The PDK used here is ASAP7 with modified .lib files: the timing, capacitance and power values were changed, while the .lef, .gds and wire RC files are unchanged. All results below are for the modified .lib, and differ from what the original PDK gives.

[src/rtl/sap2_pkg.sv]
// Shared SAP-II W-bus definitions: source indices, default bus geometry
// and a helper for sizing source-index registers.
package sap2_pkg;

    localparam int SRC_PC  = 0;
    localparam int SRC_ACC = 1;
    localparam int SRC_MDR = 2;
    localparam int SRC_TMP = 3;
    localparam int SRC_B   = 4;
    localparam int SRC_C   = 5;
    localparam int SRC_ALU = 6;
    localparam int SRC_P1  = 7;
    localparam int SRC_P2  = 8;

    localparam int N_SRC_DEF    = 9;
    localparam int WIDTH_DEF    = 16;
    localparam int NARROW_W_DEF = 8;

    localparam logic [N_SRC_DEF-1:0] WIDE_MASK_DEF = 9'b0_0000_0001;

    // Index registers keep at least one bit so a single-source bus still elaborates.
    function automatic int ptr_width(input int n);
        return (n > 1) ? $clog2(n) : 1;
    endfunction

endpackage

[src/rtl/wbus_rr_pick.sv]
// Rotating-priority one-hot picker: the search begins just above ptr and
// wraps, so the first requester after ptr wins.
module wbus_rr_pick
    import sap2_pkg::*;
#(
    parameter int N     = N_SRC_DEF,
    parameter int PTR_W = ptr_width(N)
) (
    input  logic [N-1:0]     req,
    input  logic [PTR_W-1:0] ptr,
    output logic [N-1:0]     gnt,
    output logic [PTR_W-1:0] gnt_idx,
    output logic             any_req
);

    always_comb begin
        int   idx;
        logic found;
        gnt     = '0;
        gnt_idx = '0;
        found   = 1'b0;
        idx     = 0;
        for (int k = 1; k <= N; k++) begin
            idx = (int'(ptr) + k) % N;
            if (!found && req[idx]) begin
                found    = 1'b1;
                gnt[idx] = 1'b1;
                gnt_idx  = PTR_W'(idx);
            end
        end
    end

    assign any_req = |req;

endmodule

[src/rtl/wbus_arbiter.sv]
// W-bus source arbiter: fixed or round-robin selection, narrow-source masking,
// a bus keeper for idle cycles and a sticky contention log.
module wbus_arbiter
    import sap2_pkg::*;
#(
    parameter int               WIDTH     = WIDTH_DEF,
    parameter int               N_SRC     = N_SRC_DEF,
    parameter int               NARROW_W  = NARROW_W_DEF,
    parameter logic [N_SRC-1:0] WIDE_MASK = N_SRC'(WIDE_MASK_DEF),
    parameter int               MODE      = 0,
    parameter int               CNT_W     = 8
) (
    input  logic                   CLK,
    input  logic                   nCLR,
    input  logic [N_SRC*WIDTH-1:0] src_data,
    input  logic [N_SRC-1:0]       src_en,
    input  logic                   clr_err,
    output logic [WIDTH-1:0]       bus,
    output logic [N_SRC-1:0]       grant,
    output logic                   bus_err,
    output logic [N_SRC-1:0]       err_mask,
    output logic [CNT_W-1:0]       err_cnt
);

    localparam int               PTR_W       = ptr_width(N_SRC);
    localparam logic [PTR_W-1:0] PTR_TOP     = PTR_W'(N_SRC - 1);
    localparam logic [WIDTH-1:0] NARROW_MASK = {WIDTH{1'b1}} >> (WIDTH - NARROW_W);

    logic [WIDTH-1:0] keeper_q, keeper_d;
    logic [PTR_W-1:0] rr_ptr_q, rr_ptr_d;
    logic             bus_err_q, bus_err_d;
    logic [N_SRC-1:0] err_mask_q, err_mask_d;
    logic [CNT_W-1:0] err_cnt_q, err_cnt_d;

    logic [N_SRC-1:0] pick_gnt;
    logic [PTR_W-1:0] pick_idx;
    logic             any_req;
    logic [WIDTH-1:0] sel_word;
    logic             contention;

    if (MODE == 1) begin : g_rr
        wbus_rr_pick #(.N(N_SRC), .PTR_W(PTR_W)) u_pick (
            .req     (src_en),
            .ptr     (rr_ptr_q),
            .gnt     (pick_gnt),
            .gnt_idx (pick_idx),
            .any_req (any_req)
        );
    end else begin : g_fixed
        // Bit-reversed requests searched from just above the top index give highest-index-first.
        logic [N_SRC-1:0] req_rev;
        logic [N_SRC-1:0] gnt_rev;
        logic [PTR_W-1:0] idx_rev;

        for (genvar i = 0; i < N_SRC; i++) begin : g_rev
            assign req_rev[i]  = src_en[N_SRC-1-i];
            assign pick_gnt[i] = gnt_rev[N_SRC-1-i];
        end

        wbus_rr_pick #(.N(N_SRC), .PTR_W(PTR_W)) u_pick (
            .req     (req_rev),
            .ptr     (PTR_TOP),
            .gnt     (gnt_rev),
            .gnt_idx (idx_rev),
            .any_req (any_req)
        );

        assign pick_idx = PTR_TOP - idx_rev;
    end

    always_comb begin
        sel_word = src_data[int'(pick_idx)*WIDTH +: WIDTH];
        if (!WIDE_MASK[pick_idx]) begin
            sel_word = sel_word & NARROW_MASK;
        end
        bus = any_req ? sel_word : keeper_q;
    end

    assign grant      = pick_gnt;
    assign contention = ($countones(src_en) >= 2);

    // A clear coinciding with contention restarts the log with this cycle's event.
    always_comb begin
        keeper_d   = any_req ? bus : keeper_q;
        rr_ptr_d   = any_req ? pick_idx : rr_ptr_q;
        bus_err_d  = bus_err_q;
        err_mask_d = err_mask_q;
        err_cnt_d  = err_cnt_q;
        if (contention) begin
            bus_err_d = 1'b1;
            if (clr_err) begin
                err_cnt_d  = CNT_W'(1);
                err_mask_d = src_en;
            end else begin
                if (!bus_err_q) begin
                    err_mask_d = src_en;
                end
                if (!(&err_cnt_q)) begin
                    err_cnt_d = err_cnt_q + CNT_W'(1);
                end
            end
        end else if (clr_err) begin
            bus_err_d  = 1'b0;
            err_mask_d = '0;
            err_cnt_d  = '0;
        end
    end

    always_ff @(posedge CLK or negedge nCLR) begin
        if (!nCLR) begin
            keeper_q   <= '0;
            rr_ptr_q   <= PTR_TOP;
            bus_err_q  <= 1'b0;
            err_mask_q <= '0;
            err_cnt_q  <= '0;
        end else begin
            keeper_q   <= keeper_d;
            rr_ptr_q   <= rr_ptr_d;
            bus_err_q  <= bus_err_d;
            err_mask_q <= err_mask_d;
            err_cnt_q  <= err_cnt_d;
        end
    end

    assign bus_err  = bus_err_q;
    assign err_mask = err_mask_q;
    assign err_cnt  = err_cnt_q;

endmodule

[config.mk]
export PLATFORM = asap7
export DESIGN_NAME = wbus_arbiter
export DESIGN_NICKNAME = d
export VERILOG_FILES = /design/src/rtl/sap2_pkg.sv /design/src/rtl/wbus_rr_pick.sv /design/src/rtl/wbus_arbiter.sv
export SDC_FILE = /design/constraint.sdc
export NUM_CORES = 1
export LEC_CHECK = 0
export BUFFER_PORTS_ARGS = -buffer_cell BUFx4_ASAP7_75t_R
export CAP_MARGIN = 20
export CORE_UTILIZATION = 50
export CORNER = TC
export DETAILED_ROUTE_END_ITERATION = 10
export PLACE_DENSITY = 0.86
export SETUP_SLACK_MARGIN = 40.0
export SYNTH_ARGS = -nofsm -noshare
export SYNTH_HDL_FRONTEND = slang
export SYNTH_SLANG_ARGS = --single-unit
export TC_NLDM_LIB_FILES = /design/modified/asap7sc7p5t_AO_RVT_TT_nldm_211120.lib /design/modified/asap7sc7p5t_INVBUF_RVT_TT_nldm_220122.lib /design/modified/asap7sc7p5t_OA_RVT_TT_nldm_211120.lib /design/modified/asap7sc7p5t_SIMPLE_RVT_TT_nldm_211120.lib /design/modified/asap7sc7p5t_SEQ_RVT_TT_nldm_220123.lib
export TNS_END_PERCENT = 5
[constraint.sdc]
# times in ps, capacitances in fF
create_clock -name CLK -period 555 [get_ports CLK]
set_input_delay 83.25 -clock CLK [delete_from_list [all_inputs] [get_ports CLK]]
set_output_delay 83.25 -clock CLK [all_outputs]
set_load 2 [all_outputs]
[asap7_excerpts/config.mk]
# Some lines of asap7/config.mk
# A value set with ?= is a default, which the design's own settings replace.
export DONT_USE_CELLS          = *x1p*_ASAP7* *xp*_ASAP7*
export DONT_USE_CELLS          += SDF* ICG*
export IO_PLACER_H             ?= M4
export IO_PLACER_V             ?= M5
export MIN_ROUTING_LAYER       ?= M2
export MIN_CLK_ROUTING_LAYER   ?= M4
export MAX_ROUTING_LAYER       ?= M7
[asap7_excerpts/tech.lef]
# Some lines of asap7/lef/asap7_tech_1x_201209.lef
LAYER M1
  TYPE ROUTING ;
  DIRECTION VERTICAL ;
  PITCH 0.036 ;
  WIDTH 0.018 ;
END M1
LAYER M2
  TYPE ROUTING ;
  DIRECTION HORIZONTAL ;
  WIDTH 0.018 ;
  PITCH 0.045 0.036 ;
END M2
LAYER M3
  TYPE ROUTING ;
  DIRECTION VERTICAL ;
  PITCH 0.036 ;
  WIDTH 0.018 ;
END M3
LAYER M4
  TYPE ROUTING ;
  DIRECTION HORIZONTAL ;
  PITCH 0.048 ;
  WIDTH 0.024 ;
END M4
LAYER M5
  TYPE ROUTING ;
  DIRECTION VERTICAL ;
  PITCH 0.048 ;
  WIDTH 0.024 ;
END M5
LAYER M6
  TYPE ROUTING ;
  DIRECTION HORIZONTAL ;
  PITCH 0.064 ;
  WIDTH 0.032 ;
END M6
LAYER M7
  TYPE ROUTING ;
  DIRECTION VERTICAL ;
  PITCH 0.064 ;
  WIDTH 0.032 ;
  TYPE ROUTING ;
  DIRECTION VERTICAL ;
END M7
# Some lines of asap7/lef/asap7sc7p5t_28_R_1x_220121a.lef
SITE asap7sc7p5t
  CLASS CORE ;
  SIZE 0.054 BY 0.270 ;
END asap7sc7p5t
[asap7_excerpts/setRC.tcl]
# Some lines of asap7/setRC.tcl
# Resistance in kohm and capacitance in fF, per um of wire. Final timing uses extracted values instead.
set_layer_rc -layer M2 -resistance 4.62311E-02 -capacitance 1.84542E-01
set_layer_rc -layer M3 -resistance 3.63251E-02 -capacitance 1.53955E-01
set_layer_rc -layer M4 -resistance 2.03083E-02 -capacitance 1.89434E-01
set_layer_rc -layer M5 -resistance 1.93005E-02 -capacitance 1.71593E-01
set_layer_rc -layer M6 -resistance 1.18619E-02 -capacitance 1.76146E-01
set_layer_rc -layer M7 -resistance 1.25311E-02 -capacitance 1.47030E-01
set_wire_rc -signal -resistance 3.23151E-02 -capacitance 1.73323E-01
set_wire_rc -clock -resistance 5.13971E-02 -capacitance 1.44549E-01
[asap7_excerpts/modified/cells.lib]
/* modified .lib: these are not the original PDK's values */
/* Excerpt of the modified library that the flow read. Cells: for some kinds of gate, the type with
   the most total area after synthesis of run 1. Some cells of the worst setup path after layout of
   run 1 are included. Delay tables are given for some arcs of that path, cut to the rows and
   columns near its slews and loads. The other tables are samples, cut to their first index points.
   Units and nominal conditions, the same in each file, are given once. Everything else is left out.
   */
/* /design/modified/asap7sc7p5t_AO_RVT_TT_nldm_211120.lib (modified) */
library (asap7sc7p5t_AO_RVT_TT_nldm_211120) {
  delay_model : table_lookup;
  capacitive_load_unit (1,ff);
  leakage_power_unit : "1pW";
  time_unit : "1ps";
  voltage_unit : "1V";
  nom_voltage : 0.7;
  lu_table_template (delay_template_7x7_x1) {
    variable_1 : input_net_transition;
    variable_2 : total_output_net_capacitance;
  }
  power_lut_template (power_template_7x7_x1) {
    variable_1 : input_transition_time;
    variable_2 : total_output_net_capacitance;
  }
  cell (AO21x1_ASAP7_75t_R) {
    area : 0.08748;
    leakage_power () {
      value : 198.986;
    }
    pin (Y) {
      direction : output;
      function : "(A1 * A2) + (B)";
      timing () {
        related_pin : "A1";
        timing_sense : positive_unate;
        timing_type : combinational;
        cell_rise (delay_template_7x7_x1) {
          index_1 ("5, 10, 20");
          index_2 ("0.72, 1.44, 2.88");
          values ( \
            "11.2751, 13.4881, 17.5094", \
            "12.0243, 14.2362, 18.2538", \
            "13.4005, 15.6148, 19.6405" \
          );
        }
      }
      internal_power () {
        related_pin : "B";
        when : "(!A1 * !A2)";
        rise_power (power_template_7x7_x1) {
          index_1 ("5, 10, 20");
          index_2 ("0.72, 1.44, 2.88");
          values ( \
            "0.121286, 0.126151, 0.130134", \
            "0.116294, 0.120884, 0.125014", \
            "0.111403, 0.115272, 0.120482" \
          );
        }
      }
    }
    pin (A1) {
      direction : input;
      capacitance : 0.544905;
      rise_capacitance : 0.544905;
      fall_capacitance : 0.536529;
    }
    pin (A2) {
      direction : input;
      capacitance : 0.55862;
      rise_capacitance : 0.55862;
      fall_capacitance : 0.558218;
    }
    pin (B) {
      direction : input;
      capacitance : 0.559322;
      rise_capacitance : 0.55322;
      fall_capacitance : 0.559322;
    }
  }
}
/* /design/modified/asap7sc7p5t_INVBUF_RVT_TT_nldm_220122.lib (modified) */
library (asap7sc7p5t_INVBUF_RVT_TT_nldm_211120) {
  lu_table_template (delay_template_7x7_x1) {
    variable_1 : input_net_transition;
    variable_2 : total_output_net_capacitance;
  }
  cell (BUFx2_ASAP7_75t_R) {
    area : 0.0729;
    leakage_power () {
      value : 190.996;
    }
    pin (Y) {
      direction : output;
      function : "A";
    }
    pin (A) {
      direction : input;
      capacitance : 0.544965;
      rise_capacitance : 0.544965;
      fall_capacitance : 0.544915;
    }
  }
  cell (BUFx3_ASAP7_75t_R) {
    area : 0.08748;
    pin (Y) {
      direction : output;
      function : "A";
      timing () {
        related_pin : "A";
        timing_sense : positive_unate;
        timing_type : combinational;
        cell_rise (delay_template_7x7_x1) {
          index_1 ("10, 20, 40, 80");
          index_2 ("11.52, 23.04");
          values ( \
            "32.2387, 47.9075", \
            "35.4564, 51.1309", \
            "41.0326, 56.6903", \
            "48.412, 64.0988" \
          );
        }
      }
    }
    pin (A) {
      direction : input;
      capacitance : 0.642182;
      rise_capacitance : 0.642182;
      fall_capacitance : 0.642157;
    }
  }
  cell (BUFx4_ASAP7_75t_R) {
    area : 0.10206;
    pin (Y) {
      direction : output;
      function : "A";
      timing () {
        related_pin : "A";
        timing_sense : positive_unate;
        timing_type : combinational;
        cell_rise (delay_template_7x7_x1) {
          index_1 ("10, 20");
          index_2 ("2.88, 5.76, 11.52");
          values ( \
            "25.917, 29.9896, 36.5515", \
            "29.5566, 33.4411, 40.0846" \
          );
        }
        cell_fall (delay_template_7x7_x1) {
          index_1 ("5, 10");
          index_2 ("5.76, 11.52");
          values ( \
            "30.4783, 36.5355", \
            "32.1497, 38.2079" \
          );
        }
      }
    }
    pin (A) {
      direction : input;
      capacitance : 0.549526;
      rise_capacitance : 0.549526;
      fall_capacitance : 0.549366;
    }
  }
  cell (INVx1_ASAP7_75t_R) {
    area : 0.04374;
    leakage_power () {
      value : 77.7614;
    }
    pin (Y) {
      direction : output;
      function : "!A";
      timing () {
        related_pin : "A";
        timing_sense : negative_unate;
        timing_type : combinational;
        cell_rise (delay_template_7x7_x1) {
          index_1 ("5, 10");
          index_2 ("0.72, 1.44, 2.88");
          values ( \
            "4.69686, 6.69205, 10.5913", \
            "5.91556, 7.89881, 11.7728" \
          );
        }
      }
    }
    pin (A) {
      direction : input;
      capacitance : 0.51454;
      rise_capacitance : 0.51454;
      fall_capacitance : 0.514307;
    }
  }
}
/* /design/modified/asap7sc7p5t_OA_RVT_TT_nldm_211120.lib (modified) */
library (asap7sc7p5t_OA_RVT_TT_nldm_211120) {
  lu_table_template (delay_template_7x7_x1) {
    variable_1 : input_net_transition;
    variable_2 : total_output_net_capacitance;
  }
  power_lut_template (power_template_7x7_x1) {
    variable_1 : input_transition_time;
    variable_2 : total_output_net_capacitance;
  }
  cell (OA211x2_ASAP7_75t_R) {
    area : 0.11664;
    leakage_power () {
      value : 193.304;
    }
    pin (Y) {
      direction : output;
      function : "(A1 * B * C) + (A2 * B * C)";
      timing () {
        related_pin : "A1";
        timing_sense : positive_unate;
        timing_type : combinational;
        cell_rise (delay_template_7x7_x1) {
          index_1 ("40, 80");
          index_2 ("1.44, 2.88");
          values ( \
            "38.7834, 43.2267", \
            "47.757, 52.2816" \
          );
        }
      }
      internal_power () {
        related_pin : "C";
        when : "(!A1 * A2 * B)";
        rise_power (power_template_7x7_x1) {
          index_1 ("5, 10");
          index_2 ("1.44, 2.88, 5.76");
          values ( \
            "0.207994, 0.214826, 0.223555", \
            "0.205816, 0.212802, 0.22213" \
          );
        }
      }
    }
    pin (A1) {
      direction : input;
      capacitance : 0.536901;
      rise_capacitance : 0.531435;
      fall_capacitance : 0.536901;
    }
    pin (A2) {
      direction : input;
      capacitance : 0.568599;
      rise_capacitance : 0.568316;
      fall_capacitance : 0.568599;
    }
    pin (B) {
      direction : input;
      capacitance : 0.433193;
      rise_capacitance : 0.433193;
      fall_capacitance : 0.426304;
    }
    pin (C) {
      direction : input;
      capacitance : 0.444899;
      rise_capacitance : 0.444899;
      fall_capacitance : 0.435442;
    }
  }
  cell (OA31x2_ASAP7_75t_R) {
    area : 0.2187;
    pin (Y) {
      direction : output;
      function : "(A1 * B1) + (A2 * B1) + (A3 * B1)";
      timing () {
        related_pin : "A3";
        timing_sense : positive_unate;
        timing_type : combinational;
        cell_rise (delay_template_7x7_x1) {
          index_1 ("10, 20, 40");
          index_2 ("1.44, 2.88");
          values ( \
            "28.2673, 32.4629", \
            "31.4538, 35.608", \
            "37.6247, 41.818" \
          );
        }
      }
    }
    pin (A1) {
      direction : input;
      capacitance : 0.969932;
      rise_capacitance : 0.952119;
      fall_capacitance : 0.969932;
    }
    pin (A2) {
      direction : input;
      capacitance : 0.974949;
      rise_capacitance : 0.958921;
      fall_capacitance : 0.974949;
    }
    pin (A3) {
      direction : input;
      capacitance : 1.17;
      rise_capacitance : 1.17;
      fall_capacitance : 1.16839;
    }
    pin (B1) {
      direction : input;
      capacitance : 0.55198;
      rise_capacitance : 0.55198;
      fall_capacitance : 0.543454;
    }
  }
  cell (OAI21x1_ASAP7_75t_R) {
    area : 0.11664;
    pin (Y) {
      direction : output;
      function : "(!A1 * !A2) + (!B)";
      timing () {
        related_pin : "A1";
        timing_sense : negative_unate;
        timing_type : combinational;
        cell_rise (delay_template_7x7_x1) {
          index_1 ("40, 80, 160");
          index_2 ("1.44, 2.88");
          values ( \
            "25.1338, 32.4124", \
            "33.0584, 42.7523", \
            "43.9009, 56.8153" \
          );
        }
      }
    }
    pin (A1) {
      direction : input;
      capacitance : 1.22364;
      rise_capacitance : 1.22364;
      fall_capacitance : 1.20676;
    }
    pin (A2) {
      direction : input;
      capacitance : 1.04775;
      rise_capacitance : 1.04775;
      fall_capacitance : 1.04766;
    }
    pin (B) {
      direction : input;
      capacitance : 1.37576;
      rise_capacitance : 1.37341;
      fall_capacitance : 1.37576;
    }
  }
}
/* /design/modified/asap7sc7p5t_SIMPLE_RVT_TT_nldm_211120.lib (modified) */
library (asap7sc7p5t_SIMPLE_RVT_TT_nldm_211120) {
  lu_table_template (delay_template_7x7_x1) {
    variable_1 : input_net_transition;
    variable_2 : total_output_net_capacitance;
  }
  cell (AND2x2_ASAP7_75t_R) {
    area : 0.08748;
    leakage_power () {
      value : 295.078;
    }
    pin (Y) {
      direction : output;
      function : "(A * B)";
      timing () {
        related_pin : "A";
        timing_sense : positive_unate;
        timing_type : combinational;
        cell_rise (delay_template_7x7_x1) {
          index_1 ("5, 10");
          index_2 ("1.44, 2.88");
          values ( \
            "15.8935, 18.8242", \
            "16.8842, 19.8061" \
          );
        }
      }
    }
    pin (A) {
      direction : input;
      capacitance : 0.599324;
      rise_capacitance : 0.599324;
      fall_capacitance : 0.582928;
    }
    pin (B) {
      direction : input;
      capacitance : 0.652639;
      rise_capacitance : 0.652271;
      fall_capacitance : 0.652639;
    }
  }
  cell (FAx1_ASAP7_75t_R) {
    area : 0.20412;
    leakage_power () {
      value : 386.184;
    }
    pin (CON) {
      direction : output;
      function : "(!A * !B) + (!A * !CI) + (!B * !CI)";
      timing () {
        related_pin : "A";
        timing_sense : negative_unate;
        timing_type : combinational;
        cell_rise (delay_template_7x7_x1) {
          index_1 ("5, 10, 20");
          index_2 ("0.72, 1.44, 2.88");
          values ( \
            "21.1779, 27.3904, 39.7474", \
            "22.942, 29.2137, 41.5556", \
            "26.0985, 32.3624, 44.7534" \
          );
        }
      }
    }
    pin (SN) {
      direction : output;
      function : "(A * B * !CI) + (A * !B * CI) + (!A * B * CI) + (!A * !B * !CI)";
    }
    pin (A) {
      direction : input;
      capacitance : 1.99139;
      rise_capacitance : 1.98739;
      fall_capacitance : 1.99139;
    }
    pin (B) {
      direction : input;
      capacitance : 2.17641;
      rise_capacitance : 2.17549;
      fall_capacitance : 2.17641;
    }
    pin (CI) {
      direction : input;
      capacitance : 1.62896;
      rise_capacitance : 1.62661;
      fall_capacitance : 1.62896;
    }
  }
  cell (NAND2x1_ASAP7_75t_R) {
    area : 0.08748;
    leakage_power () {
      value : 93.9726;
    }
    pin (Y) {
      direction : output;
      function : "(!A) + (!B)";
      timing () {
        related_pin : "A";
        timing_sense : negative_unate;
        timing_type : combinational;
        cell_rise (delay_template_7x7_x1) {
          index_1 ("5, 10, 20");
          index_2 ("0.72, 1.44, 2.88");
          values ( \
            "9.13185, 11.7403, 16.8281", \
            "10.6414, 13.3355, 18.4063", \
            "13.8606, 16.504, 21.6375" \
          );
        }
      }
    }
    pin (A) {
      direction : input;
      capacitance : 1.23773;
      rise_capacitance : 1.23773;
      fall_capacitance : 1.19246;
    }
    pin (B) {
      direction : input;
      capacitance : 1.23791;
      rise_capacitance : 1.23605;
      fall_capacitance : 1.23791;
    }
  }
  cell (NOR2x1_ASAP7_75t_R) {
    area : 0.08748;
    leakage_power () {
      value : 84.5247;
    }
    pin (Y) {
      direction : output;
      function : "(!A * !B)";
      timing () {
        related_pin : "A";
        timing_sense : negative_unate;
        timing_type : combinational;
        cell_rise (delay_template_7x7_x1) {
          index_1 ("5, 10");
          index_2 ("0.72, 1.44");
          values ( \
            "6.83716, 8.90402", \
            "7.94484, 10.028" \
          );
        }
      }
    }
    pin (A) {
      direction : input;
      capacitance : 0.86117;
      rise_capacitance : 0.828819;
      fall_capacitance : 0.86117;
    }
    pin (B) {
      direction : input;
      capacitance : 0.874775;
      rise_capacitance : 0.874775;
      fall_capacitance : 0.872651;
    }
  }
  cell (OR3x1_ASAP7_75t_R) {
    area : 0.08748;
    leakage_power () {
      value : 132.374;
    }
    pin (Y) {
      direction : output;
      function : "(A) + (B) + (C)";
    }
    pin (A) {
      direction : input;
      capacitance : 0.573764;
      rise_capacitance : 0.573764;
      fall_capacitance : 0.57173;
    }
    pin (B) {
      direction : input;
      capacitance : 0.53647;
      rise_capacitance : 0.525491;
      fall_capacitance : 0.53647;
    }
    pin (C) {
      direction : input;
      capacitance : 0.536748;
      rise_capacitance : 0.524744;
      fall_capacitance : 0.536748;
    }
  }
  cell (OR4x2_ASAP7_75t_R) {
    area : 0.11664;
    pin (Y) {
      direction : output;
      function : "(A) + (B) + (C) + (D)";
      timing () {
        related_pin : "D";
        timing_sense : positive_unate;
        timing_type : combinational;
        cell_fall (delay_template_7x7_x1) {
          index_1 ("20, 40");
          index_2 ("2.88, 5.76, 11.52");
          values ( \
            "40.3167, 45.9588, 55.0678", \
            "42.8815, 48.5048, 57.641" \
          );
        }
      }
    }
    pin (A) {
      direction : input;
      capacitance : 0.576424;
      rise_capacitance : 0.576424;
      fall_capacitance : 0.57544;
    }
    pin (B) {
      direction : input;
      capacitance : 0.53503;
      rise_capacitance : 0.523662;
      fall_capacitance : 0.53503;
    }
    pin (C) {
      direction : input;
      capacitance : 0.531874;
      rise_capacitance : 0.520837;
      fall_capacitance : 0.531874;
    }
    pin (D) {
      direction : input;
      capacitance : 0.548766;
      rise_capacitance : 0.536832;
      fall_capacitance : 0.548766;
    }
  }
  cell (TIEHIx1_ASAP7_75t_R) {
    area : 0.04374;
    leakage_power () {
      value : 0.78915;
    }
    pin (H) {
      direction : output;
      function : "1";
    }
  }
  cell (XNOR2x2_ASAP7_75t_R) {
    area : 0.16038;
    leakage_power () {
      value : 383.19;
    }
    pin (Y) {
      direction : output;
      function : "(A * B) + (!A * !B)";
      timing () {
        related_pin : "A";
        timing_sense : positive_unate;
        timing_type : combinational;
        when : "B";
        cell_rise (delay_template_7x7_x1) {
          index_1 ("5, 10, 20");
          index_2 ("1.44, 2.88");
          values ( \
            "14.3002, 16.7136", \
            "15.0542, 17.4673", \
            "16.5223, 18.9274" \
          );
        }
      }
    }
    pin (A) {
      direction : input;
      capacitance : 0.982382;
      rise_capacitance : 0.978077;
      fall_capacitance : 0.982382;
    }
    pin (B) {
      direction : input;
      capacitance : 0.949751;
      rise_capacitance : 0.949751;
      fall_capacitance : 0.844128;
    }
  }
}
/* /design/modified/asap7sc7p5t_SEQ_RVT_TT_nldm_220123.lib (modified) */
library (asap7sc7p5t_SEQ_RVT_TT_nldm_220123) {
  lu_table_template (delay_template_7x7) {
    variable_1 : input_net_transition;
    variable_2 : total_output_net_capacitance;
  }
  power_lut_template (passive_power_template_7x1) {
    variable_1 : input_transition_time;
  }
  cell (DFFASRHQNx1_ASAP7_75t_R) {
    area : 0.37908;
    leakage_power () {
      value : 294.326;
    }
    pin (QN) {
      direction : output;
      function : "IQN";
      timing () {
        related_pin : "CLK";
        timing_sense : non_unate;
        timing_type : rising_edge;
        cell_rise (delay_template_7x7) {
          index_1 ("5, 10");
          index_2 ("0.72, 1.44");
          values ( \
            "45.1317, 49.6959", \
            "46.6494, 51.2121" \
          );
        }
      }
    }
    pin (CLK) {
      direction : input;
      capacitance : 0.518447;
      rise_capacitance : 0.518447;
      fall_capacitance : 0.516428;
      internal_power () {
        when : "(!D * !RESETN * !SETN * !QN)";
        rise_power (passive_power_template_7x1) {
          index_1 ("5, 10");
          values ( \
            "0.363139, 0.359187" \
          );
        }
      }
    }
    pin (D) {
      direction : input;
      capacitance : 0.62908;
      rise_capacitance : 0.62908;
      fall_capacitance : 0.625806;
    }
    pin (RESETN) {
      direction : input;
      capacitance : 0.828565;
      rise_capacitance : 0.828565;
      fall_capacitance : 0.825803;
    }
    pin (SETN) {
      direction : input;
      capacitance : 1.20898;
      rise_capacitance : 1.20651;
      fall_capacitance : 1.20898;
    }
    ff (IQN,IQNN) {
      clear : "!SETN";
      clocked_on : "CLK";
      next_state : "!D";
      preset : "!RESETN";
    }
  }
}
Results with the modified .lib:
-- The excerpt's cells in the synthesized netlist of run 1
- cells by type (cell type ; count ; area of all instances (µm²)):
    DFFASRHQNx1 ; 34 ; 12.889
    OA211x2 ; 32 ; 3.732
    OA31x2 ; 16 ; 3.499
    AO21x1 ; 28 ; 2.449
    AND2x2 ; 18 ; 1.575
    INVx1 ; 36 ; 1.575
    NOR2x1 ; 13 ; 1.137
    BUFx2 ; 15 ; 1.094
    NAND2x1 ; 11 ; 0.962
    OR3x1 ; 11 ; 0.962
    XNOR2x2 ; 5 ; 0.802
    BUFx3 ; 6 ; 0.525
    OAI21x1 ; 2 ; 0.233
    FAx1 ; 1 ; 0.204
    OR4x2 ; 1 ; 0.117
    TIEHIx1 ; 1 ; 0.044
    types not in the excerpt (17) ; 88 ; 10.585
    all cells ; 318 ; 42.384

-- Worst setup path after layout of run 1, arc by arc
Extracted parasitics: loads include the wires, and delays are computed at the effective capacitance, not at the whole load.
- path kind: input-to-output
- arrival at the input port: 83.2 ps
- arcs (cell type ; timing arc ; edge in and out ; wire delay to the input (ps) ; input transition (ps) ; output load (fF) ; arc delay (ps) ; output arrival (ps)):
    BUFx4 ; A->Y ; fall->fall ; 0.0 ; 0.1 ; 7.22 ; 29.7 ; 113.0
    OR4x2 ; D->Y ; fall->fall ; 1.2 ; 22.3 ; 4.13 ; 42.8 ; 157.0
    OA211x2 ; B->Y ; fall->fall ; 0.5 ; 21.4 ; 11.00 ; 64.1 ; 221.6
    OAI21x1 ; A1->Y ; fall->rise ; 2.3 ; 54.1 ; 1.48 ; 28.1 ; 252.0
    BUFx3 ; A->Y ; rise->rise ; 0.1 ; 32.1 ; 12.00 ; 38.2 ; 290.3
    OA211x2 ; A1->Y ; rise->rise ; 0.9 ; 42.8 ; 2.65 ; 43.0 ; 334.2
    OA31x2 ; A3->Y ; rise->rise ; 0.3 ; 21.5 ; 0.94 ; 30.5 ; 365.0
    BUFx4 ; A->Y ; rise->rise ; 0.1 ; 14.2 ; 2.51 ; 26.8 ; 392.0
- arrival: 392.3 ps
- data required time: 471.7 ps
- setup slack: 79.4 ps

Results with the modified .lib:
==> flow_metrics.env, run 1 <==
export IMPL_ant_nets=0
export IMPL_clock_sinks=34
export IMPL_worstMarginPinSlew_ps=107
export IMPL_hp_class="input port to async pin"
export IMPL_setup_viol=0
export IMPL_path_cells="BUFx4 > OR4x2 > OA211x2 > OAI21x1 > BUFx3 > OA211x2 > OA31x2 > BUFx4"
export IMPL_port_buffers=138
export IMPL_viasPerCell=6.93
export IMPL_grt_usage=0.101
export IMPL_cap_violations=0
export IMPL_place_area_um2=58.1
export IMPL_swShare=0.305
export IMPL_synth_seq_cells=34
export IMPL_top_usage_layer="M2"
export IMPL_fin_util=0.720
export IMPL_power_density_nw_per_um2=4000
export IMPL_ys_types=33
export IMPL_synth_area_per_cell_um2=0.133
export IMPL_layout_common_cells="BUFx4 (138), INVx1 (36), DFFASRHQNx1 (34), TIEHIx1 (34), OA211x2 (32)"
export IMPL_grtUsagem2=0.211
export IMPL_dp_hpwl_um=852
export IMPL_use_m4=0.0568
export IMPL_ys_warn_count=1
export IMPL_clk_latency_ps=56
export IMPL_critPathLaunch="src_en[2]"
export IMPL_finalCritPeriodShare=0.857
export IMPL_synth_area_um2=42.4
export IMPL_clkPwrFrac=0.203
export IMPL_fmax_mhz=2100
export IMPL_grt_pass1_vias=3606
export IMPL_grt_first_pass_wirelength_mm=1.65
export IMPL_peakVddDrop_mv=1.31
export IMPL_final_common_cell="BUFx4"
export IMPL_htreeDepth=2
export IMPL_worstPathArrival_ps=392
export IMPL_cts_hold_buffers=0
export IMPL_diodes=0
export IMPL_run_status="completed"
export IMPL_relSlewSlack=0.665
export IMPL_cts_root_buf="BUFx2"
export IMPL_async_flop_share=1.00
export IMPL_fin_area_um2=58.9
export IMPL_holdWs_ps=40.3
export IMPL_min_period_ps=476
export IMPL_r2r_cells=6
export IMPL_first_pass_iters=3
export IMPL_wire_per_inst_um=1.88
export IMPL_end_kind="output port"
export IMPL_cts_tree="done"
export IMPL_worstPathMaxFanout=20
export IMPL_slowest_delay_ps=64
export IMPL_fin_ws_ps=79.4
export IMPL_area_growth_pct=38.9
export IMPL_drt_initial_drc_count=101
export IMPL_p_switching_uw=71.9
export IMPL_yosysSeqAreaShare=0.304
export IMPL_m3_usage=0.183
export IMPL_synth_cells=318
export IMPL_pwr_share_seq=0.343
export IMPL_cp_start_kind="input port"
export IMPL_report_final_slew_viol_count=0
export IMPL_hold_viol_final=0
export IMPL_drive_gt1_frac=0.519
export IMPL_coreArea_um2=81.8
export IMPL_crit_family="compound AO/OA/AOI/OAI gates"
export IMPL_via_count=3772
export IMPL_die_area_um2=126
export IMPL_place_ws_ps=50.8
export IMPL_fin_nets=634
export IMPL_finalSetupTns_ps=0
export IMPL_stdcell_count=544
export IMPL_clock_path_buffers=2
export IMPL_drc=0
export IMPL_place_inst=535
export IMPL_required_ps=472
export IMPL_start_util=0.518
export IMPL_cts_buffers=5
export IMPL_rsz0062_at_grt="false"
export IMPL_grt_max_degree=35
export IMPL_pwr_share_comb=0.454
export IMPL_path_clk_slew_ps=36
export IMPL_die_x_um=11.2
export IMPL_gr_total_overflow=0
export IMPL_totalWireLength_mm=1.02
export IMPL_power_total_uw=236
export IMPL_p_leak_nw=64.9
export IMPL_crit_cells=8
export IMPL_skew_ps=5.66
export IMPL_crit_type="input port to output port"
export IMPL_fp_dieH_um=11.2
export IMPL_rows=33
export IMPL_synthFlopType="DFFASRHQNx1"
export IMPL_intPower_uw=164
export IMPL_ios=199
export IMPL_gp_congestion=0.556
export IMPL_slowest_stage="OA211x2"
export IMPL_rr_startpoint="err_cnt[0]"
export IMPL_crit_buf_inv=3
-- worst paths after layout --
check,slack (ps),to
max,79,bus[2]
min,40,err_cnt[4]
max reg2reg,325,err_cnt[4]
min reg2reg,49,err_mask[7]
max in group asynchronous,485,keeper_q[1]
min in group CLK,46,err_mask[0]
-- registers in the layout (all words and copies together), names as in the netlist --
name	cells
bus_err	1
err_cnt	8
keeper_q	16
err_mask	9
-- timing repair --
| action | 4_1_cts | 5_1_grt |
|---|---|---|
| gates resized for setup | 0 | 0 |
| setup buffers | 0 | 1 |
| setup endpoints to repair | 0 | 5 |
-- cell families after synthesis --
kind of cell,after synthesis,synth area share
xor+xnor,5,0.0189
buf+inv,60,0.0857
fa+ha+maj,2,0.00791
simple gates,82,0.177
compound gates,134,0.406
flops,34,0.304
other cells,1,0.00103
-- layout make-up --
| type | instances | area (µm²) |
|---|---|---|
| multi-input combinational | 223 | 25.8 |
| fill | 425 | 22.9 |
| timing repair buffer | 143 | 14.5 |
| sequential | 34 | 12.9 |
| tap | 66 | 1.92 |
| inverter | 36 | 1.57 |
| tie | 34 | 1.49 |
| clock buffer | 6 | 0.481 |
| clock inverter | 2 | 0.175 |
-- metal layers --
layer  up-vias  wire [µm]  share of wire
M6           0          0              0
M2        1942        328           0.32
M1        1455          -              -
M7           -          0              0
M4          86        158           0.15
M5           0         84          0.082
M3         289        452           0.44
-- cells in the mapped netlist, drive strengths merged (2+ instances only) --
cell | instances | area (µm²)
OR4 | 5 | 0.525
AOI21 | 4 | 0.467
AND4 | 4 | 0.408
AO21 | 28 | 2.45
AND2 | 18 | 1.57
NAND2 | 11 | 0.962
AOI22 | 9 | 1.31
OA31 | 16 | 3.50
OA21 | 14 | 1.43
NOR2 | 13 | 1.14
OAI21 | 2 | 0.233
OA211 | 32 | 3.73
DFFASRHQN | 34 | 12.9
INV | 36 | 1.57
OR3 | 11 | 0.962
OR2 | 5 | 0.437
BUF | 24 | 2.06
NOR3 | 2 | 0.321
XNOR2 | 5 | 0.802
AO22 | 17 | 2.23
AO32 | 5 | 0.583
AND3 | 12 | 1.05
AO222 | 4 | 0.700
-- power by group through the flow --
stage	clock network [mW]	logic (mW)	registers [mW]
after floorplan	0	0.0655	0.0830
after global routing	0.0503	0.111	0.0810
final	0.0479	0.107	0.0808
after CTS	0.0481	0.107	0.0808
after detailed placement	0	0.107	0.0833
after global placement	0	0.106	0.0832
(Power assumes the default switching activity.)
==> run 2: changes to the inputs <==
--- a/config.mk
+++ b/config.mk
@@ -10,6 +10,8 @@
 export CORE_UTILIZATION = 50
 export CORNER = TC
 export DETAILED_ROUTE_END_ITERATION = 10
+export GPL_TIMING_DRIVEN = 1
+export MAX_ROUTING_LAYER = M5
 export PLACE_DENSITY = 0.86
 export SETUP_SLACK_MARGIN = 40.0
 export SYNTH_ARGS = -nofsm -noshare
Results with the modified .lib:
==> run 2 against run 1 <==
Effect of this change:
- maximum frequency shrank 0.29%
- critical path depth is 2 higher
- combinational power hardly changed
==> flow_metrics.env, run 2 (synthesis results as in run 1) <==
export IMPL_finalSetupTns_ps=0
export IMPL_drc=0
export IMPL_cts_tree="done"
export IMPL_port_buffers=138
export IMPL_drt_m2_wl_um=340
export IMPL_via_count=3769
export IMPL_die_area_um2=126
export IMPL_crit_buf_inv=3
export IMPL_gp_congestion=0.596
export IMPL_largest_register_ff_count=16
export IMPL_place_area_um2=58.1
export IMPL_cap_violations=0
export IMPL_worstPathArrival_ps=394
export IMPL_power_total_uw=235
export IMPL_relSlewSlack=0.665
export IMPL_slowest_stage="AO221x1"
export IMPL_path_clk_slew_ps=35
export IMPL_top_register="keeper_q"
export IMPL_cts_resized_gates=0
export IMPL_fin_area_um2=58.9
export IMPL_cts_root_buf="BUFx2"
export IMPL_power_density_nw_per_um2=4000
export IMPL_start_util=0.518
export IMPL_wl_m4_um=146
export IMPL_hold_viol_final=0
export IMPL_diodes=0
export IMPL_end_kind="output port"
export IMPL_p_leak_nw=64.9
export IMPL_cp_start_kind="input port"
export IMPL_layout_common_cells="BUFx4 (138), INVx1 (36), DFFASRHQNx1 (34), TIEHIx1 (34), OA211x2 (32)"
export IMPL_fmax_mhz=2100
export IMPL_peakVddDrop_mv=1.31
export IMPL_grt_first_pass_wirelength_mm=1.65
export IMPL_grt_pass1_vias=3620
export IMPL_die_x_um=11.2
export IMPL_clock_path_buffers=2
export IMPL_r2r_cells=6
export IMPL_slowest_delay_ps=39
export IMPL_grt_max_degree=35
export IMPL_report_final_slew_viol_count=0
export IMPL_crit_family="compound AO/OA/AOI/OAI gates"
export IMPL_worstMarginPinSlew_ps=107
export IMPL_totalWireLength_mm=1.02
export IMPL_cpMostUsedCell="BUFx4"
export IMPL_ant_nets=0
export IMPL_fin_nets=634
export IMPL_final_common_cell="BUFx4"
export IMPL_required_ps=472
export IMPL_hp_class="input port to async pin"
export IMPL_crit_cells=10
export IMPL_fp_dieH_um=11.2
export IMPL_path_cells="BUFx4 > NOR2x1 > AND4x1 > AO221x1 > OAI21x1 > BUFx3 > AO22x1 > AO222x2 > OA31x2 > BUFx4"
export IMPL_worstPathMaxFanout=20
export IMPL_drt_initial_drc_count=117
export IMPL_fin_util=0.720
export IMPL_wire_per_inst_um=1.88
export IMPL_drive_gt1_frac=0.519
export IMPL_rsz0062_at_grt="false"
export IMPL_min_period_ps=477
export IMPL_setup_viol=0
export IMPL_area_growth_pct=38.9
export IMPL_ios=199
export IMPL_clk_latency_ps=56
export IMPL_htreeDepth=2
export IMPL_dp_hpwl_um=852
export IMPL_viasPerCell=6.93
export IMPL_gr_total_overflow=0
export IMPL_skew_ps=5.88
export IMPL_run_status="completed"
export IMPL_cts_buffers=5
export IMPL_clock_sinks=34
export IMPL_first_pass_iters=4
export IMPL_finalCritPeriodShare=0.859
export IMPL_coreArea_um2=81.8
export IMPL_rows=33
export IMPL_crit_type="input port to output port"
export IMPL_wl_m3_um=457
export IMPL_grt_usage=0.132
run 2: final timing paths:
| check | startpoint | end | slack [ps] |
|---|---|---|---|
| min | nCLR | err_cnt[4] | 40 |
| min in group CLK | src_en[0] | err_mask[0] | 46 |
| min reg2reg | err_mask[2] | err_mask[2] | 49 |
| max reg2reg | err_cnt[0] | err_cnt[4] | 323 |
| max | src_en[8] | bus[4] | 78 |
| max in group asynchronous | nCLR | keeper_q[1] | 484 |
run 2: what timing repair did:
action,4_1_cts,5_1_grt
setup endpoints to repair,0,5
setup buffers,0,1
hold buffers,0,0
run 2: per-stage QoR:
stage / std cells / setup WS (ps) / hold slack [ps]
finish: 544 / 78.0 / 40.3
global route: 544 / 68.6 / 39.8
CTS: 543 / 51.0 / 43.3
detailed placement: 535 / 50.7 / 52.2
global placement: 535 / 53.7 / 52.2
floorplan: 351 / 140 / 51.7
run 2: worst reg2reg max path, stage delays in order, from the launching register on:
cell and delay [ps]:
DFFASRHQNx1 70, OR4x1 38, OR4x1 37, OR2x2 24
NAND2x1 19, OA21x2 29, NOR3x1 10
run 2: routing by layer:
layer	GRT usage	vias to the layer above	part of all wire
M4	0.0481	79	0.14
M5	0.0489	0	0.077
M1	-	1455	-
M7	-	-	0
M6	-	0	0
M2	0.221	1940	0.33
M3	0.184	295	0.45
run 2: report_power, final:
group | internal [mW] | switching (mW)
combinational | 0.0657 | 0.0413
sequential | 0.0782 | 0.00257
clock | 0.0198 | 0.0279
run 2: final cells by class:
type,count,area (µm²)
fill,425,22.9
clock inverter,2,0.175
inverter,36,1.57
multi-input combinational,223,25.8
timing repair buffer,143,14.5
sequential,34,12.9
tie,34,1.49
clock buffer,6,0.481
tap,66,1.92
==> run 3: changes to the inputs <==
--- a/config.mk
+++ b/config.mk
@@ -5,9 +5,10 @@
 export SDC_FILE = /design/constraint.sdc
 export NUM_CORES = 1
 export LEC_CHECK = 0
+export ABC_AREA = 1
 export BUFFER_PORTS_ARGS = -buffer_cell BUFx4_ASAP7_75t_R
-export CAP_MARGIN = 20
-export CORE_UTILIZATION = 50
+export CAP_MARGIN = 15
+export CORE_UTILIZATION = 54
 export CORNER = TC
 export DETAILED_ROUTE_END_ITERATION = 10
 export GPL_TIMING_DRIVEN = 1
==> constraint.sdc (replaced) <==
# times in ps, capacitances in fF
create_clock -name CLK -period 555 [get_ports CLK]
set_input_delay 83.25 -clock CLK [delete_from_list [all_inputs] [get_ports CLK]]
set_output_delay 83.25 -clock CLK [all_outputs]
set_load 5 [all_outputs]
Results with the modified .lib:
==> run 3 against run 2 <==
Effect of this change:
- utilization fell by 1.8 points
- largest power group unchanged
- count of clock-buffer cells in the layout did not move
- register-to-register slack got worse by 30 ps
==> flow_metrics.env, run 3 <==
export IMPL_cts_root_buf="BUFx2"
export IMPL_finalSetupTns_ps=0
export IMPL_layout_common_cells="INVx1 (146), BUFx4 (138), AOI21x1 (112)"
export IMPL_hold_viol_final=0
export IMPL_ys_types=31
export IMPL_holdWs_ps=42.2
export IMPL_gp_congestion=0.586
export IMPL_synth_area_per_cell_um2=0.113
export IMPL_area_growth_pct=27.5
export IMPL_synth_comb_area_leader="compound AO/OA/AOI/OAI gates"
export IMPL_crit_type="input port to output port"
export IMPL_die_x_um=12.1
export IMPL_drt_initial_drc_count=59
export IMPL_p_leak_nw=73.7
export IMPL_grt_pass1_vias=4373
export IMPL_finalCritPeriodShare=0.787
export IMPL_synth_cells=491
export IMPL_reg2reg_slack_ps=293
export IMPL_drive_gt1_frac=0.322
export IMPL_place_area_um2=70.2
export IMPL_wire_per_inst_um=1.58
export IMPL_yosysTopAreaCell="AOI21x1"
export IMPL_top_register="keeper_q"
export IMPL_largest_register_ff_count=16
export IMPL_end_kind="output port"
export IMPL_clock_sinks=34
export IMPL_diodes=0
export IMPL_run_status="completed"
export IMPL_fin_area_um2=70.8
export IMPL_synthFlopType="DFFASRHQNx1"
export IMPL_gr_total_overflow=0
export IMPL_synthTopCellsByCount="INVx1 (145), AOI21x1 (112), NOR2x1 (61)"
export IMPL_post_cts_repair_setup_buffers=0
export IMPL_grt_first_pass_wirelength_mm=1.93
export IMPL_viasPerCell=5.91
export IMPL_ys_warn_count=1
export IMPL_relSlewSlack=0.507
export IMPL_required_ps=472
export IMPL_totalWireLength_mm=1.14
export IMPL_clock_path_buffers=2
export IMPL_dp_hpwl_um=984
export IMPL_worstReg2RegEnd="err_cnt[1]"
export IMPL_worstPathMaxFanout=26
export IMPL_worstPathArrival_ps=354
export IMPL_async_flop_share=1.00
export IMPL_rsz0062_at_grt="false"
export IMPL_min_period_ps=437
export IMPL_power_density_nw_per_um2=3880
export IMPL_coreArea_um2=101
export IMPL_worstMarginPinSlew_ps=158
export IMPL_setup_viol=0
export IMPL_fin_nets=806
export IMPL_yosysSeqAreaShare=0.232
export IMPL_cts_tree="done"
export IMPL_synthTopCellsByArea="AOI21x1 (24%), DFFASRHQNx1 (23%), INVx1 (11%)"
export IMPL_path_clk_slew_ps=34
export IMPL_cts_buffers=5
export IMPL_r2r_cells=11
export IMPL_start_util=0.551
export IMPL_port_buffers=138
export IMPL_yosys_area_share_adder=0.00367
export IMPL_synth_most_common_cell="INVx1"
export IMPL_rows=37
export IMPL_synthSimpleGateAreaFrac=0.198
export IMPL_peakVddDrop_mv=1.53
export IMPL_final_common_cell="INVx1"
export IMPL_hp_class="input port to async pin"
export IMPL_drc=0
export IMPL_synth_seq_cells=34
export IMPL_clk_latency_ps=54
export IMPL_stdcell_count=724
export IMPL_via_count=4279
export IMPL_place_inst=716
export IMPL_first_pass_iters=4
export IMPL_synth_area_um2=55.6
export IMPL_skew_ps=4.33
export IMPL_cp_start_kind="input port"
export IMPL_die_area_um2=147
export IMPL_ios=199
export IMPL_report_final_slew_viol_count=0
export IMPL_grt_usage=0.127
export IMPL_synth_xor_area_frac=0.0176
export IMPL_rr_startpoint="err_cnt[0]"
export IMPL_synth_top_area_frac=0.235
export IMPL_htreeDepth=2
export IMPL_ant_nets=0
export IMPL_grt_max_degree=35
export IMPL_cap_violations=0
export IMPL_cts_resized_gates=0
export IMPL_fp_dieH_um=12.1
export IMPL_synth_compound_area_frac=0.350
export IMPL_cts_hold_buffers=0
export IMPL_fmax_mhz=2290
[run 3: cell type report]
class	instances	area [µm²]
multi-input combinational	265	31.6
timing repair buffer	140	14.3
clock inverter	2	0.117
sequential	34	12.9
tap	74	2.16
inverter	169	7.81
clock buffer	6	0.481
tie	34	1.49
fill	546	30.0
[run 3: kinds of logic (layout without fill, tap and decap cells)]
kind of cell / count (synthesis) / after routing
buf+inv: 191 / 317
compound gates: 152 / 152
simple gates: 106 / 106
flops: 34 / 34
xor+xnor: 6 / 6
fa+ha+maj: 1 / 1
other cells: 1 / 34
[run 3: where the power goes]
| group | total [mW] | switching [mW] | internal (mW) | leakage [nW] |
|---|---|---|---|---|
| registers | 0.0847 | 0.00267 | 0.0821 | 5.67 |
| clock network | 0.0442 | 0.0254 | 0.0188 | 0.824 |
| logic | 0.146 | 0.0776 | 0.0684 | 67.2 |
| total | 0.275 | 0.106 | 0.169 | 73.7 |
[run 3: layer usage]
| layer | wire length (µm) | vias up | part of all wire | track usage |
|---|---|---|---|---|
| M1 | - | 1756 | - | - |
| M2 | 389 | 2172 | 0.34 | 0.215 |
| M3 | 547 | 266 | 0.48 | 0.196 |
| M4 | 123 | 85 | 0.11 | 0.0255 |
| M5 | 82 | 0 | 0.072 | 0.0389 |
| M6 | 0 | 0 | 0 | - |
| M7 | 0 | - | 0 | - |
[run 3: how the worst max path moves through the flow]
stage	startpoint	to	slack (ps)	depth (start not counted)
3_3_place_gp	src_en[1]	err_cnt[1]	108	12
5_1_grt	src_en[8]	bus[1]	100	14
3_5_place_dp	src_en[1]	err_cnt[1]	102	12
2_1_floorplan	src_en[1]	err_cnt[3]	178	12
4_1_cts	src_en[8]	bus[1]	116	14
6_report	src_en[8]	bus[1]	118	14
[run 3: stage by stage]
step	util	power, mW	setup WS (ps)
finish	0.702	0.275	118
global route	0.702	0.285	100
CTS	0.702	0.276	116
detailed placement	0.696	0.234	102
global placement	0.696	0.232	108
floorplan	-	0.192	178
[run 3: worst max-delay path, cell delays in order]
cell and delay (ps):
BUFx4 30, NOR3x2 17, NAND2x2 21, NOR3x2 21, AOI211x1 13, BUFx3 54, INVx1 24, NOR2x1 11
NOR2x1 8, AOI21x1 9, AOI21x1 9, NOR2x1 11, INVx2 5, BUFx4 30
